<file path="src/rtl/pwm_pkg.sv">
// pwm_pkg: shared types and constants for the PWM generator.
//   state_t       FSM state encoding (IDLE, RUN, STOP)
//   DEFAULT_WIDTH default width of the period/high counters and settings
//   MIN_PERIOD    smallest legal period in clk cycles
package pwm_pkg;

   typedef enum logic [1:0] {
      IDLE = 2'd0,
      RUN  = 2'd1,
      STOP = 2'd2
   } state_t;

   localparam int DEFAULT_WIDTH = 32;
   localparam int MIN_PERIOD    = 2;

endpackage

</file>
<file path="src/rtl/pwm_gen_cnt.sv">
// pwm_gen_cnt: period counter for pwm_gen.
//   clk, reset  clock, asynchronous active-low reset
//   active      high while the generator is outside IDLE; low holds the count at 0
//   period_act  period currently being generated
//   cnt_next    value the counter takes at the next edge
//   wrap        high in the last cycle of a period (cnt == period_act-1)
module pwm_gen_cnt
   import pwm_pkg::*;
#(
   parameter int WIDTH = DEFAULT_WIDTH
) (
   input  logic             clk,
   input  logic             reset,
   input  logic             active,
   input  logic [WIDTH-1:0] period_act,
   output logic [WIDTH-1:0] cnt_next,
   output logic             wrap
);

   logic [WIDTH-1:0] cnt_q, cnt_d;

   // Equality against period-1 rather than a >= test: with period >= 2 the
   // count can never pass the terminal value, so no overflow handling is needed.
   always_comb begin
      wrap  = active && (cnt_q == (period_act - WIDTH'(1)));
      cnt_d = cnt_q + WIDTH'(1);
      if (!active || wrap) begin
         cnt_d = '0;
      end
   end

   assign cnt_next = cnt_d;

   always_ff @(posedge clk or negedge reset) begin
      if (!reset) begin
         cnt_q <= '0;
      end else begin
         cnt_q <= cnt_d;
      end
   end

endmodule

</file>
<file path="src/rtl/pwm_gen.sv">
// pwm_gen: programmable PWM generator (period and high time in clk cycles).
//   clk, reset        clock, asynchronous active-low reset
//   enable            level; high = generate, low = stop after the current period
//   load              strobe capturing period_in/high_in into the shadow registers
//   period_in/high_in requested period (>= 2) and high time
//   pwm_out           registered PWM output
//   cycle_start       one-cycle pulse on the first cycle of every period
//   busy              high while not IDLE
//   cfg_err           sticky flag for a load with period_in < 2
// Optional build macro PWM_GEN_BURST_EN adds burst_len/burst_done: a rising
// enable runs burst_len periods (0 counts as 1) then returns to IDLE.
//
// state | meaning
// IDLE  | output low, counter held at 0, waiting for enable
// RUN   | generating periods back to back
// STOP  | enable dropped; finishing the current period, then IDLE
module pwm_gen
   import pwm_pkg::*;
#(
   parameter int WIDTH = DEFAULT_WIDTH
) (
   input  logic             clk,
   input  logic             reset,
   input  logic             enable,
   input  logic             load,
   input  logic [WIDTH-1:0] period_in,
   input  logic [WIDTH-1:0] high_in,
`ifdef PWM_GEN_BURST_EN
   input  logic [WIDTH-1:0] burst_len,
   output logic             burst_done,
`endif
   output logic             pwm_out,
   output logic             cycle_start,
   output logic             busy,
   output logic             cfg_err
);

   state_t           state_q, state_d;
   logic [WIDTH-1:0] period_sh_q, period_sh_d, high_sh_q, high_sh_d;
   logic [WIDTH-1:0] period_act_q, period_act_d, high_act_q, high_act_d;
   logic             pwm_q, pwm_d, cycle_start_q, cycle_start_d, cfg_err_q, cfg_err_d;
   logic [WIDTH-1:0] cnt_next;
   logic             active, wrap, load_ok, trigger, last_period, start, reload;

`ifdef PWM_GEN_BURST_EN
   logic [WIDTH-1:0] burst_rem_q, burst_rem_d;
   logic             armed_q, armed_d, burst_done_q, burst_done_d;

   // armed_q makes burst start edge-triggered: it is only set again once
   // enable has been seen low while idle.
   assign trigger     = enable && armed_q;
   assign last_period = (burst_rem_q == WIDTH'(1));
   assign burst_done  = burst_done_q;
`else
   assign trigger     = enable;
   assign last_period = 1'b0;
`endif

   assign active = (state_q != IDLE);

   pwm_gen_cnt #(.WIDTH(WIDTH)) u_cnt (
      .clk        (clk),
      .reset      (reset),
      .active     (active),
      .period_act (period_act_q),
      .cnt_next   (cnt_next),
      .wrap       (wrap)
   );

   always_comb begin
      load_ok     = load && (period_in >= WIDTH'(MIN_PERIOD));
      period_sh_d = load_ok ? period_in : period_sh_q;
      high_sh_d   = load_ok ? high_in : high_sh_q;
      cfg_err_d   = load ? !load_ok : cfg_err_q;

      state_d = state_q;
      start   = 1'b0;
      case (state_q)
         IDLE: begin
            if (trigger) begin
               state_d = RUN;
               start   = 1'b1;
            end
         end
         RUN, STOP: begin
            if (wrap) begin
               if (enable && !last_period) state_d = RUN;
               else                        state_d = IDLE;
            end else if (enable) begin
               state_d = RUN;
            end else begin
               state_d = STOP;
            end
         end
         default: state_d = IDLE;
      endcase

      // The active settings come from the *next* shadow value so that a load
      // on a boundary edge applies to the period starting at that edge.
      reload        = start || (wrap && (state_d != IDLE));
      period_act_d  = reload ? period_sh_d : period_act_q;
      high_act_d    = reload ? high_sh_d : high_act_q;
      pwm_d         = (state_d != IDLE) && (cnt_next < high_act_d);
      cycle_start_d = reload;

`ifdef PWM_GEN_BURST_EN
      armed_d = armed_q;
      if ((state_q == IDLE) && !enable) armed_d = 1'b1;
      else if (start)                   armed_d = 1'b0;
      burst_rem_d = burst_rem_q;
      if (start)     burst_rem_d = (burst_len == '0) ? WIDTH'(1) : burst_len;
      else if (wrap) burst_rem_d = burst_rem_q - WIDTH'(1);
      burst_done_d = wrap && last_period;
`endif
   end

   always_ff @(posedge clk or negedge reset) begin
      if (!reset) begin
         state_q       <= IDLE;
         period_sh_q   <= WIDTH'(MIN_PERIOD);
         high_sh_q     <= '0;
         period_act_q  <= WIDTH'(MIN_PERIOD);
         high_act_q    <= '0;
         pwm_q         <= 1'b0;
         cycle_start_q <= 1'b0;
         cfg_err_q     <= 1'b0;
      end else begin
         state_q       <= state_d;
         period_sh_q   <= period_sh_d;
         high_sh_q     <= high_sh_d;
         period_act_q  <= period_act_d;
         high_act_q    <= high_act_d;
         pwm_q         <= pwm_d;
         cycle_start_q <= cycle_start_d;
         cfg_err_q     <= cfg_err_d;
      end
   end

`ifdef PWM_GEN_BURST_EN
   always_ff @(posedge clk or negedge reset) begin
      if (!reset) begin
         burst_rem_q  <= '0;
         armed_q      <= 1'b1;
         burst_done_q <= 1'b0;
      end else begin
         burst_rem_q  <= burst_rem_d;
         armed_q      <= armed_d;
         burst_done_q <= burst_done_d;
      end
   end
`endif

   assign pwm_out     = pwm_q;
   assign cycle_start = cycle_start_q;
   assign busy        = (state_q != IDLE);
   assign cfg_err     = cfg_err_q;

endmodule

</file>
<file path="config.mk">
export PLATFORM = asap7
export DESIGN_NAME = pwm_gen
export DESIGN_NICKNAME = d
export VERILOG_FILES = /design/src/rtl/pwm_pkg.sv /design/src/rtl/pwm_gen_cnt.sv /design/src/rtl/pwm_gen.sv
export SDC_FILE = /design/constraint.sdc
export NUM_CORES = 1
export LEC_CHECK = 0
export BUFFER_PORTS_ARGS = -buffer_cell BUFx2_ASAP7_75t_R
export CORE_MARGIN = 0.5
export CORE_UTILIZATION = 25
export CORNER = TC
export DETAILED_ROUTE_END_ITERATION = 10
export GPL_TIMING_DRIVEN = 0
export MAX_ROUTING_LAYER = M5
export PLACE_DENSITY = 0.47
export SYNTH_ARGS = -nofsm -noshare
export SYNTH_HDL_FRONTEND = slang
export SYNTH_SLANG_ARGS = --single-unit
</file>
<file path="constraint.sdc">
# times in ps, capacitances in fF
create_clock -name clk -period 1140 [get_ports clk]
set_clock_uncertainty 10 [all_clocks]
set_input_delay 114 -clock clk [delete_from_list [all_inputs] [get_ports clk]]
set_output_delay 114 -clock clk [all_outputs]
set_load 2 [all_outputs]
</file>
==> metrics list, run 1 <==
- Nets@finish: between 1000 and 1500
* Clock Pin Slew Worst Setup and Hold Paths: roughly 13 ps
- Status: finished clean
- Netlist area before placement: 139 um2
* Post-route DRC violation count: 0
- The final hold violation count was 0.
* Min-delay worst type: input pin to async pin
- Cts bufs inserted: 17
- Pin count of the biggest net entering global routing: 64
- At the worst endpoint, the arrival time is between 700 and 800 ps.
- Floorplan die width: approximately 25 um
- Routability-driven placement finished with a final weighted congestion of 0.590.
- Layout fillers: 2553
* Total GRT Usage: 0.0903
* Worst slew pin tran: 154 ps
- The die covers 605 um2.
- After clock tree synthesis, the setup repair step added 0 buffers.
- Sinks on Clock Net: 165
- Maximum vdd ir drop: around 0.0011 V
- DPL Wire Length: 2600 um
- In this run, the number of DRC markers left after iteration 0 of detailed routing was 258.
- Most Frequent Cell on Critical Path: BUFx2_ASAP7_75t_R
* Yosys reg bits: 165
- The first global-routing pass estimated 5150 um of wire.
* Antenna Cells: 0
- Clock tree from TritonCTS: done
* Grt total ovfl: 0
- Effective utilization at floorplan: 0.252
- Clock root buffer: BUFx8_ASAP7_75t_R
- Std cell rows: 87
* Number of ports placed on the die boundary: 72
- CTS resizes: 0
- Via count of the first global-routing pass: 9031
- Worst hold slack: 35.8 ps
- Along the worst path, the maximum fanout reaches 10.
- For this block, the via count after detailed routing is 9778.
* Leading area contributor after synthesis: DFFASRHQNx1_ASAP7_75t_R
- Relative area change from synthesis to final layout: 18.5%
- For the finished layout, the period the worst path requires is about 720 ps.
- Remaining number of nets flagged by the antenna check after routing: 0
- The worst register-to-register path begins at period_act_q[5].
* Share of the synthesized area in the top cell type: 0.449
- The critical path is of the flop to flop type.
* Max-slew violation count: 0
- From bottom edge to top edge, the die measures 24.6 um.
- Commonest register cell after synthesis: DFFASRHQNx1_ASAP7_75t_R
* DR vias/cell: 7.14
* Worst r2r path cells: 17
- The clock passes through at most 2 buffers.
- Setup repair after global routing missed its margin: no
* Avg WL per Cell: 2.52 um
- Top library cells by usage in the layout, fill and taps aside: DFFASRHQNx1_ASAP7_75t_R (165), TIEHIx1_ASAP7_75t_R (165), NAND2x1_ASAP7_75t_R (120), BUFx2_ASAP7_75t_R (119), OA21x2_ASAP7_75t_R (112)
* Number of max-cap violations: 0
- Among all stages on the critical path, the largest delay is contributed by DFFASRHQNx1_ASAP7_75t_R.
- Setup violations remaining at the end of the flow were counted as 0.
- Share of async-settable or async-resettable flops after synthesis: 1.00
- The number of hold buffers added after CTS was 0.
* Average cell area after synthesis: 0.150 um2
* Area contributors post-synth: DFFASRHQNx1_ASAP7_75t_R (45%), OA21x2_ASAP7_75t_R (8.2%), NAND2x1_ASAP7_75t_R (7.5%)
- Number of detailed-route iterations in the first pass: 4
* Data required time at the worst endpoint: 1189 ps
- Highest cell delay on the worst timing path: around 77 ps
- Flop2flop setup slack: 416 ps
- Peak Freq: 1.38 GHz
- Unique masters post-synth: 44
* LEAKAGE: about 120 nW
* Worst skew pair latency: between 80 and 90 ps
- Fraction of the cycle the final worst path needs: 0.635
- Post-Syn Instances: 927
* Layout cell share with drive strength beyond 1: 0.355
- Portion of the post-synthesis area used by sequential elements: 0.449
- STA classifies the critical path endpoint as a flop.
* Worst path cell trace: AND3x1 > BUFx2 > AND4x1 > XNOR2x2 > OR5x1 > OR5x1 > OR3x1 > BUFx6f > NAND2x1 > BUFx2 > BUFx2 > OA31x2 > OAI21x1 > AND4x1 > OAI21x1 > OA211x2 > OA211x2
- In this run the standard cell core region covers 553 um2.
- The worst setup path is launched from a flop.
- Drt total wl: 3460 um
* CTS H-tree depth: 4
- The worst register-to-register path ends at pwm_out.
- Setup total negative slack on the finished layout was measured at 0 ps.
- Measured against its own limit, the worst slew margin works out to 0.517.
- IO buf count: 71
* Total of warnings raised by yosys: 1
- Total power per unit cell area: between 3000 and 4000 nW/um2
[cell usage after synthesis (all sizes together), types with 21 or more instances]
library cell  instances
NAND2               121
OR4                  21
NOR2                 24
AND3                 40
AO21                 32
XOR2                 25
OR3                  25
INV                  63
DFFASRHQN           165
BUF                  59
OA21                112
AND2                 27
AND4                 26
XNOR2                42
OAI21                21
[flip-flops by register name, indices dropped and copies added, names as in the netlist]
| signal | flops |
|---|---|
| period_act_q | 32 |
| high_sh_q | 32 |
| state_q | 2 |
| pwm_out | 1 |
| high_act_q | 32 |
| period_sh_q | 32 |
| u_cnt.cnt_q | 32 |
| cycle_start | 1 |
| cfg_err | 1 |
[logic make-up (layout without fill, tap and decap cells)]
logic type      Yosys count  after routing  share of synthesized area
buf+inv                 122            227                     0.0538
flops                   165            165                      0.449
compound gates          244            244                      0.196
fa+ha+maj                 6              6                    0.00565
xor+xnor                 67             67                     0.0772
simple gates            322            322                      0.218
other cells               1            165                   0.000314
[critical path, delay by kind of cell (launching register included)]
| kind | cells | cell delay [ps] |
|---|---|---|
| buffers and inverters | 4 | 164 |
| xor gates and xnor gates | 1 | 40 |
| AOI/OAI and AO/OA | 5 | 125 |
| and+or+nand+nor | 7 | 279 |
| DFF | 1 | 77 |
[cell type report]
cell class,count,area (um2),share of cell area
Buffer,59,4.69,0.0284
Clock buffer,24,6.55,0.0397
Clock inverter,8,0.919,0.00556
Inverter,63,2.80,0.0170
Multi-Input combinational cell,639,69.2,0.419
Sequential cell,165,62.5,0.379
Tap cell,174,5.07,0.0307
Tie cell,165,7.22,0.0437
Timing Repair Buffer,73,6.09,0.0369
[per-layer routing]
| metal | routed length [um] | up-vias | global-route usage |
|---|---|---|---|
| M6 | 0 | 0 | - |
| M7 | 0 | - | - |
| M2 | 1450 | 5804 | 0.160 |
| M4 | 132 | 84 | 0.0126 |
| M5 | 78 | 0 | 0.0190 |
| M3 | 1800 | 335 | 0.146 |
| M1 | - | 3555 | - |
[how the worst max path moves through the flow]
stage / slack (ps) / depth (start not counted) / startpoint / to
2_1_floorplan: 516 / 17 / period_act_q[5] / pwm_out
3_3_place_gp: 416 / 17 / period_act_q[5] / pwm_out
3_5_place_dp: 420 / 17 / period_act_q[5] / pwm_out
4_1_cts: 416 / 17 / period_act_q[5] / pwm_out
5_1_grt: 396 / 17 / period_act_q[5] / pwm_out
6_report: 416 / 17 / period_act_q[5] / pwm_out
[where the power goes]
| group | internal [W] | total, W | switching (W) |
|---|---|---|---|
| Clock | 0.000124 | 0.000201 | 0.0000773 |
| Combinational | 0.0000664 | 0.000131 | 0.0000641 |
| Sequential | 0.000170 | 0.000192 | 0.0000219 |
[through the flow]
stage | setup slack (ps) | instance area (um2) | total power (W) | util | instances
after global placement | 416 | 157 | 0.000325 | 0.283 | 1336
after CTS | 416 | 165 | 0.000528 | 0.299 | 1370
after global routing | 396 | 165 | 0.000541 | 0.299 | 1370
after floorplan | 516 | 146 | 0.000299 | - | 1091
after detailed placement | 420 | 158 | 0.000326 | 0.285 | 1338
final | 416 | 165 | 0.000523 | 0.299 | 1370
Note: power is estimated with default switching activity, not from simulation.
==> run 2: changes to the inputs <==
--- a/config.mk
+++ b/config.mk
@@ -12,7 +12,7 @@
 export DETAILED_ROUTE_END_ITERATION = 10
 export GPL_TIMING_DRIVEN = 0
 export MAX_ROUTING_LAYER = M5
-export PLACE_DENSITY = 0.47
+export PLACE_DENSITY = 0.48
 export SYNTH_ARGS = -nofsm -noshare
 export SYNTH_HDL_FRONTEND = slang
 export SYNTH_SLANG_ARGS = --single-unit
==> constraint.sdc (replaced) <==
# times in ps, capacitances in fF
create_clock -name clk -period 635 [get_ports clk]
set_clock_uncertainty 10 [all_clocks]
set_input_delay 63.5 -clock clk [delete_from_list [all_inputs] [get_ports clk]]
set_output_delay 63.5 -clock clk [all_outputs]
set_load 2 [all_outputs]
==> metrics list, run 2 (synthesis gave the netlist of run 1 again) <==
* Std cell rows: between 80 and 90
* Critical path endpoint: pwm_out
- Dividing total power by cell area gives a power density of about 5500 nW/um2.
- The H-tree generated during clock tree synthesis spans 4 levels.
- Of the total power, the clock network draws 0.373.
- The most critical setup path has its startpoint at period_act_q[0].
- TritonCTS built the clock tree.
- Peak Freq: between 1.5 and 2 GHz
- The tool flagged a number of max-cap violations equal to 0.
- Violated checks: setup timing
- The worst-case IR drop observed on VDD is about 0.0017 V.
* Data arrival time of the worst path: 700 ps
- Setup repair after global routing missed its margin: yes
- The floorplan step defined a core boundary enclosing 553 um2.
* Number of detailed-route iterations in the first pass: 3
* Placer congestion estimate: just under 0.6
* Headroom to the max-slew limit: 0.562
* Switching power: 0.000298 W
- Fill cells in the final layout number 2648.
* IO buf count: 71
- Status: finished, violations left
- Worst slew pin tran: roughly 140 ps
* Top library cells by usage in the layout, fill and taps aside: BUFx2_ASAP7_75t_R (177), DFFASRHQNx1_ASAP7_75t_R (165), TIEHIx1_ASAP7_75t_R (165), NAND2x1_ASAP7_75t_R (119), OA21x2_ASAP7_75t_R (112)
- Switching portion of total power: 0.310
- Global routing finished with a remaining overflow of 0.
- Power share of the sequential group: 0.352
* Category of the critical setup timing path: flop to flop
- At the later pin of the worst-skew pair, clock insertion delay measures approximately 82 ps.
- Counting cells, the worst reg-to-reg path comes to 15.
- Post-route DRC violation count: 0
* Final critical path time including I/O delays and setup: 638 ps
* Drt total wl: between 3000 and 4000 um
* Effective utilization at floorplan: 0.252
- Worst hold slack: 8.87 ps
- Setup crit end kind: flop
- Data required time at the worst endpoint: 697 ps
- DRT iter0 DRCs: 212
- Y dimension of the die: 24.6 um
- Max-slew violation count: 0
- Setup slack on the critical path of the routed design comes to -2.97 ps.
- Leaving out fill and tap cells, the most frequent cell in the layout is BUFx2_ASAP7_75t_R.
* Relative area change from synthesis to final layout: 25.0%
- The share of total power dissipated in combinational logic is 0.275.
- Total cell area at the placement stage: between 150 and 200 um2
- Cts bufs inserted: 17
* Overall die area: ~600 um2
* Sinks on Clock Net: roughly 170
* Pin count of the biggest net entering global routing: 63
* Total GRT Usage: 0.0907
- Source of the worst register-to-register timing path: period_act_q[0]
* Max clock buf depth: 2
- In this run the worst hold path is classified as input pin to flop.
- Clock Pin Slew Worst Setup and Hold Paths: between 10 and 15 ps
- Floorplan die width: around 25 um
* Wire length of the first global-routing pass: 5190 um
- Layout cell share with drive strength beyond 1: 0.410
* Worst Setup Slack post-DPL: -80.6 ps
- Number of ports placed on the die boundary: 72
- Flop2flop setup slack: -3 ps
- The final hold violation count is 0.
- Setup violations remaining at the end of the flow were counted as 1.
- Dividing the detail-routed wire length by the instance count gives 2.37 um.
* Detailed-route via count: 10094
- The HPWL after detailed placement is 2550 um.
- In the final layout, the multi-input gates occupy 69.4 um2.
- Max Fanout on Critical Path: 7
- DR vias/cell: 6.87
* Clock root buffer: BUFx8_ASAP7_75t_R
- Register cell area after layout: between 60 and 70 um2
- In this run the static leakage power is around 130 nW.
- Nets@finish: 1351
- The number of global-route vias before repair came to 9261.
- In the finished design, the share of the clock period the worst path needs comes to 1.00.
- The internal portion of the total power is 0.000664 W.
- The worst setup path is launched from a flop.
- The finished cells cover between 150 and 200 um2.
* Antenna Cells: 0
- Remaining number of nets flagged by the antenna check after routing: 0
- Capture instance of the worst register-to-register path: pwm_out
run 2: power groups by stage:
stage          Combinational, W  Clock [W]  Sequential [W]
2_1_floorplan          0.000195          0        0.000342
3_3_place_gp           0.000232          0        0.000351
3_5_place_dp           0.000234          0        0.000349
4_1_cts                0.000258   0.000365        0.000341
5_1_grt                0.000278   0.000375        0.000342
6_report               0.000265   0.000359        0.000339
run 2: timing repair:
action	in CTS	in global routing
gates resized for setup	24	11
pin swaps	6	8
setup endpoints to repair	3	1
cloned	0	1
hold buffers	64	0
hold endpoints to repair	103	0
setup buffers	21	15
run 2: how the worst min path moves through the flow:
| stage | startpoint | end | cells after the start |
|---|---|---|---|
| 3_3_place_gp | high_act_q[18] | high_act_q[18] | 1 |
| 3_5_place_dp | high_act_q[18] | high_act_q[18] | 1 |
| 4_1_cts | high_in[26] | high_sh_q[26] | 4 |
| 2_1_floorplan | reset | period_act_q[1] | 0 |
| 6_report | high_in[26] | high_sh_q[26] | 4 |
| 5_1_grt | high_in[12] | high_sh_q[12] | 4 |
run 2: metal layers:
| layer | global-route usage | wire, um | vias up |
|---|---|---|---|
| M1 | - | - | 3756 |
| M2 | 0.159 | 1450 | 5914 |
| M3 | 0.148 | 1810 | 330 |
| M4 | 0.0121 | 134 | 94 |
| M5 | 0.0195 | 82 | 0 |
| M6 | - | 0 | 0 |
| M7 | - | 0 | - |
run 2: cell type report:
class | instances | area share
plain buffers | 58 | 0.0311
well taps | 174 | 0.0291
flip-flops and latches | 165 | 0.359
clock buffers | 24 | 0.0374
repair buffers | 174 | 0.0810
clock inverters | 8 | 0.00536
tie cells | 165 | 0.0415
multi-input cells | 639 | 0.399
inverters | 63 | 0.0165
run 2: stage by stage:
step	util	setup TNS, ps	total power [W]	std cells
2_1_floorplan	-	0	0.000537	1091
3_3_place_gp	0.283	-82.6	0.000583	1336
3_5_place_dp	0.285	-80.6	0.000584	1338
4_1_cts	0.311	-7.26	0.000964	1455
5_1_grt	0.315	-15.5	0.000994	1470
6_report	0.315	-2.97	0.000963	1470
run 2: worst max-delay path, stage by stage, from the launching register on:
cell                     delay, ps
DFFASRHQNx1_ASAP7_75t_R         62
AND4x2_ASAP7_75t_R              55
AND4x2_ASAP7_75t_R              44
XNOR2x2_ASAP7_75t_R             36
OR5x1_ASAP7_75t_R               46
OR5x1_ASAP7_75t_R               54
OR3x1_ASAP7_75t_R               40
BUFx6f_ASAP7_75t_R              25
AO21x1_ASAP7_75t_R              23
BUFx6f_ASAP7_75t_R              21
OA211x2_ASAP7_75t_R             35
OA21x2_ASAP7_75t_R              24
OR4x1_ASAP7_75t_R               42
AO221x1_ASAP7_75t_R             32
OA211x2_ASAP7_75t_R             40
OA211x2_ASAP7_75t_R             34
==> run 3: changes to the inputs <==
--- a/config.mk
+++ b/config.mk
@@ -6,13 +6,15 @@
 export NUM_CORES = 1
 export LEC_CHECK = 0
 export BUFFER_PORTS_ARGS = -buffer_cell BUFx2_ASAP7_75t_R
+export CELL_PAD_IN_SITES_DETAIL_PLACEMENT = 1
+export CELL_PAD_IN_SITES_GLOBAL_PLACEMENT = 2
 export CORE_MARGIN = 0.5
 export CORE_UTILIZATION = 25
 export CORNER = TC
 export DETAILED_ROUTE_END_ITERATION = 10
 export GPL_TIMING_DRIVEN = 0
 export MAX_ROUTING_LAYER = M5
-export PLACE_DENSITY = 0.48
+export PLACE_DENSITY = 0.61
 export SYNTH_ARGS = -nofsm -noshare
 export SYNTH_HDL_FRONTEND = slang
 export SYNTH_SLANG_ARGS = --single-unit
==> metrics list, run 3 (synthesis gave the netlist of run 1 again) <==
* Std cell rows: 87
- Across all layers, the routed design uses about 10000 vias.
- Top library cells by usage in the layout, fill and taps aside: BUFx2_ASAP7_75t_R (176), DFFASRHQNx1_ASAP7_75t_R (165), TIEHIx1_ASAP7_75t_R (165), NAND2x1_ASAP7_75t_R (117), OA21x2_ASAP7_75t_R (112)
* Sinks on Clock Net: 165
* Placer congestion estimate: 0.570
- Leaving out fill and tap cells, the most frequent cell in the layout is BUFx2_ASAP7_75t_R.
- The worst setup path is of the flop to flop kind.
* Grt total ovfl: 0
* IO buf count: 71
- The first global-routing pass estimated roughly 5600 um of wire.
- Final hold violation count: 0
- Setup violations remaining at the end of the flow were counted as 0.
- Across every metal layer, demand over resource in global routing totals 0.0984.
- Clock root buffer: BUFx8_ASAP7_75t_R
* Max clock buf depth: 2
* Remaining number of nets flagged by the antenna check after routing: 0
* Nets@finish: between 1000 and 1500
* LEAKAGE: 130 nW
- Source of the worst register-to-register timing path: period_act_q[10]
- The number of pins exceeding their max-slew limit in the final report came to 0.
- Setup repair after global routing could not meet its margin everywhere.
* Flop2flop setup slack: around 1.8 ps
- Relative area change from synthesis to final layout: 25.5%
* Effective utilization at floorplan: 0.252
- Worst r2r path cells: 16
- After detailed routing, the average wire length per cell comes to 2.52 um.
- The number of global-route vias before repair is 9693.
- For this block, the initial DRC count from the detailed router was 232.
* Data arrival time of the worst path: 698 ps
* Fraction of the cycle the final worst path needs: 0.997
- Startpoint of the worst hold path: high_in[26]
- STA classifies the critical path endpoint as a flop.
- Layout cell share with drive strength beyond 1: 0.415
* Peak Freq: about 1.6 GHz
- Hold Path Cell Cnt: 4
* Maximum vdd ir drop: 0.00195 V
- Number of detailed-route iterations in the first pass: 3
- Summed over all nets, the half-perimeter wirelength after detailed placement is roughly 2700 um.
- Worst slew pin tran: about 120 ps
- STA classifies the critical path startpoint as a flop.
* Worst skew pair latency: 84 ps
- The core region is 553 um2.
- The H-tree was split into 4 levels.
- The design draws 0.000955 W.
- Pin count of the biggest net entering global routing: 56
- Max Fanout on Critical Path: 7
- Total cell area at the placement stage: 158 um2
- Clock-pin slew was measured on the worst setup and hold paths at roughly 13 ps.
- Capture instance of the worst register-to-register path: pwm_out
- Measured along the x axis, the die boundary spans 24.6 um.
- Overall die area: 605 um2
- The run finished with clean final reports.
- The tightest min-delay check is of the input pin to flop type.
- Number of max-cap violations: 0
- Total power per unit cell area: ~5500 nW/um2
* Final critical path time including I/O delays and setup: approximately 630 ps
- Y dimension of the die: 24.6 um
- The number of antenna diodes in the final layout is 0.
- Headroom to the max-slew limit: 0.622
- Counting the buffers created by CTS gives 17.
- Post-route DRC violation count: 0
- Data required time at the worst endpoint: 700 ps
- In the routed layout, each cell is associated on average with a via count of 6.88.
- Drt total wl: 3720 um
- Adding up every negative setup slack in the final design gives 0 ps.
- The finished cells cover 175 um2.
- Clock tree from TritonCTS: done
* Hold Path End: high_sh_q[26]
* Number of ports placed on the die boundary: 72
[run 3: cell types whose count changed in the layout (fill, tap and decap cells not counted), moves of 2 or more]
cell                 before  now
NAND2x2_ASAP7_75t_R       2    4
NAND2x1_ASAP7_75t_R     119  117
INVx3_ASAP7_75t_R         3    5
BUFx3_ASAP7_75t_R        40   43
BUFx10_ASAP7_75t_R        3    1
[run 3: stage by stage]
step | cells | hold WS, ps | setup slack (ps) | util
2_1_floorplan | 1091 | 26.8 | 10.6 | -
3_3_place_gp | 1336 | 51.3 | -92.6 | 0.283
5_1_grt | 1474 | 1.69 | -14.4 | 0.316
6_report | 1474 | 5.40 | 1.80 | 0.316
4_1_cts | 1453 | 2.77 | -10.1 | 0.311
3_5_place_dp | 1339 | 52.1 | -93.5 | 0.286
[run 3: area by class of cell]
class / count / area, um2
clock buffers: 22 / 6.01
well taps: 174 / 5.07
tie cells: 165 / 7.22
flip-flops and latches: 165 / 62.5
multi-input cells: 639 / 69.8
plain buffers: 56 / 5.31
inverters: 63 / 2.84
clock inverters: 10 / 1.06
repair buffers: 180 / 15.0
fillers: 3030 / 378
[run 3: how the worst max path moves through the flow]
stage / from / to
final: period_act_q[10] / pwm_out
after global routing: period_act_q[3] / pwm_out
after CTS: period_act_q[0] / pwm_out
after detailed placement: period_act_q[5] / pwm_out
after global placement: period_act_q[5] / pwm_out
after floorplan: period_act_q[5] / pwm_out
[run 3: timing repair]
action	in CTS	in global routing
pin swaps	9	12
hold buffers	64	0
setup buffers	19	23
endpoints found under the setup margin	11	1
gates resized for setup	25	17
hold endpoints to repair	82	0
[run 3: routing by layer]
| metal | track usage | part of all wire | vias up | wire, um |
|---|---|---|---|---|
| M2 | 0.177 | 0.44 | 5998 | 1620 |
| M7 | - | 0 | - | 0 |
| M3 | 0.154 | 0.51 | 283 | 1880 |
| M1 | - | - | 3762 | - |
| M6 | - | 0 | 0 | 0 |
| M4 | 0.0186 | 0.035 | 95 | 130 |
| M5 | 0.0195 | 0.022 | 0 | 82 |
[run 3: where the power goes]
| part | total [W] | switching (W) | internal [W] |
|---|---|---|---|
| combinational | 0.000269 | 0.000128 | 0.000141 |
| clock | 0.000346 | 0.000141 | 0.000205 |
| sequential | 0.000340 | 0.0000347 | 0.000305 |
| total | 0.000955 | 0.000303 | 0.000651 |
[run 3: critical path, cell delays in order (launching register included)]
cell	delay (ps)
DFFASRHQNx1_ASAP7_75t_R	54
BUFx3_ASAP7_75t_R	27
AND4x1_ASAP7_75t_R	36
AND4x2_ASAP7_75t_R	42
XNOR2x2_ASAP7_75t_R	37
OR5x1_ASAP7_75t_R	47
OR5x1_ASAP7_75t_R	55
OR3x1_ASAP7_75t_R	39
BUFx6f_ASAP7_75t_R	25
AO21x1_ASAP7_75t_R	23
BUFx6f_ASAP7_75t_R	21
OA211x2_ASAP7_75t_R	35
OA21x2_ASAP7_75t_R	24
OR4x1_ASAP7_75t_R	41
AO221x1_ASAP7_75t_R	32
OA211x2_ASAP7_75t_R	39
OA211x2_ASAP7_75t_R	35
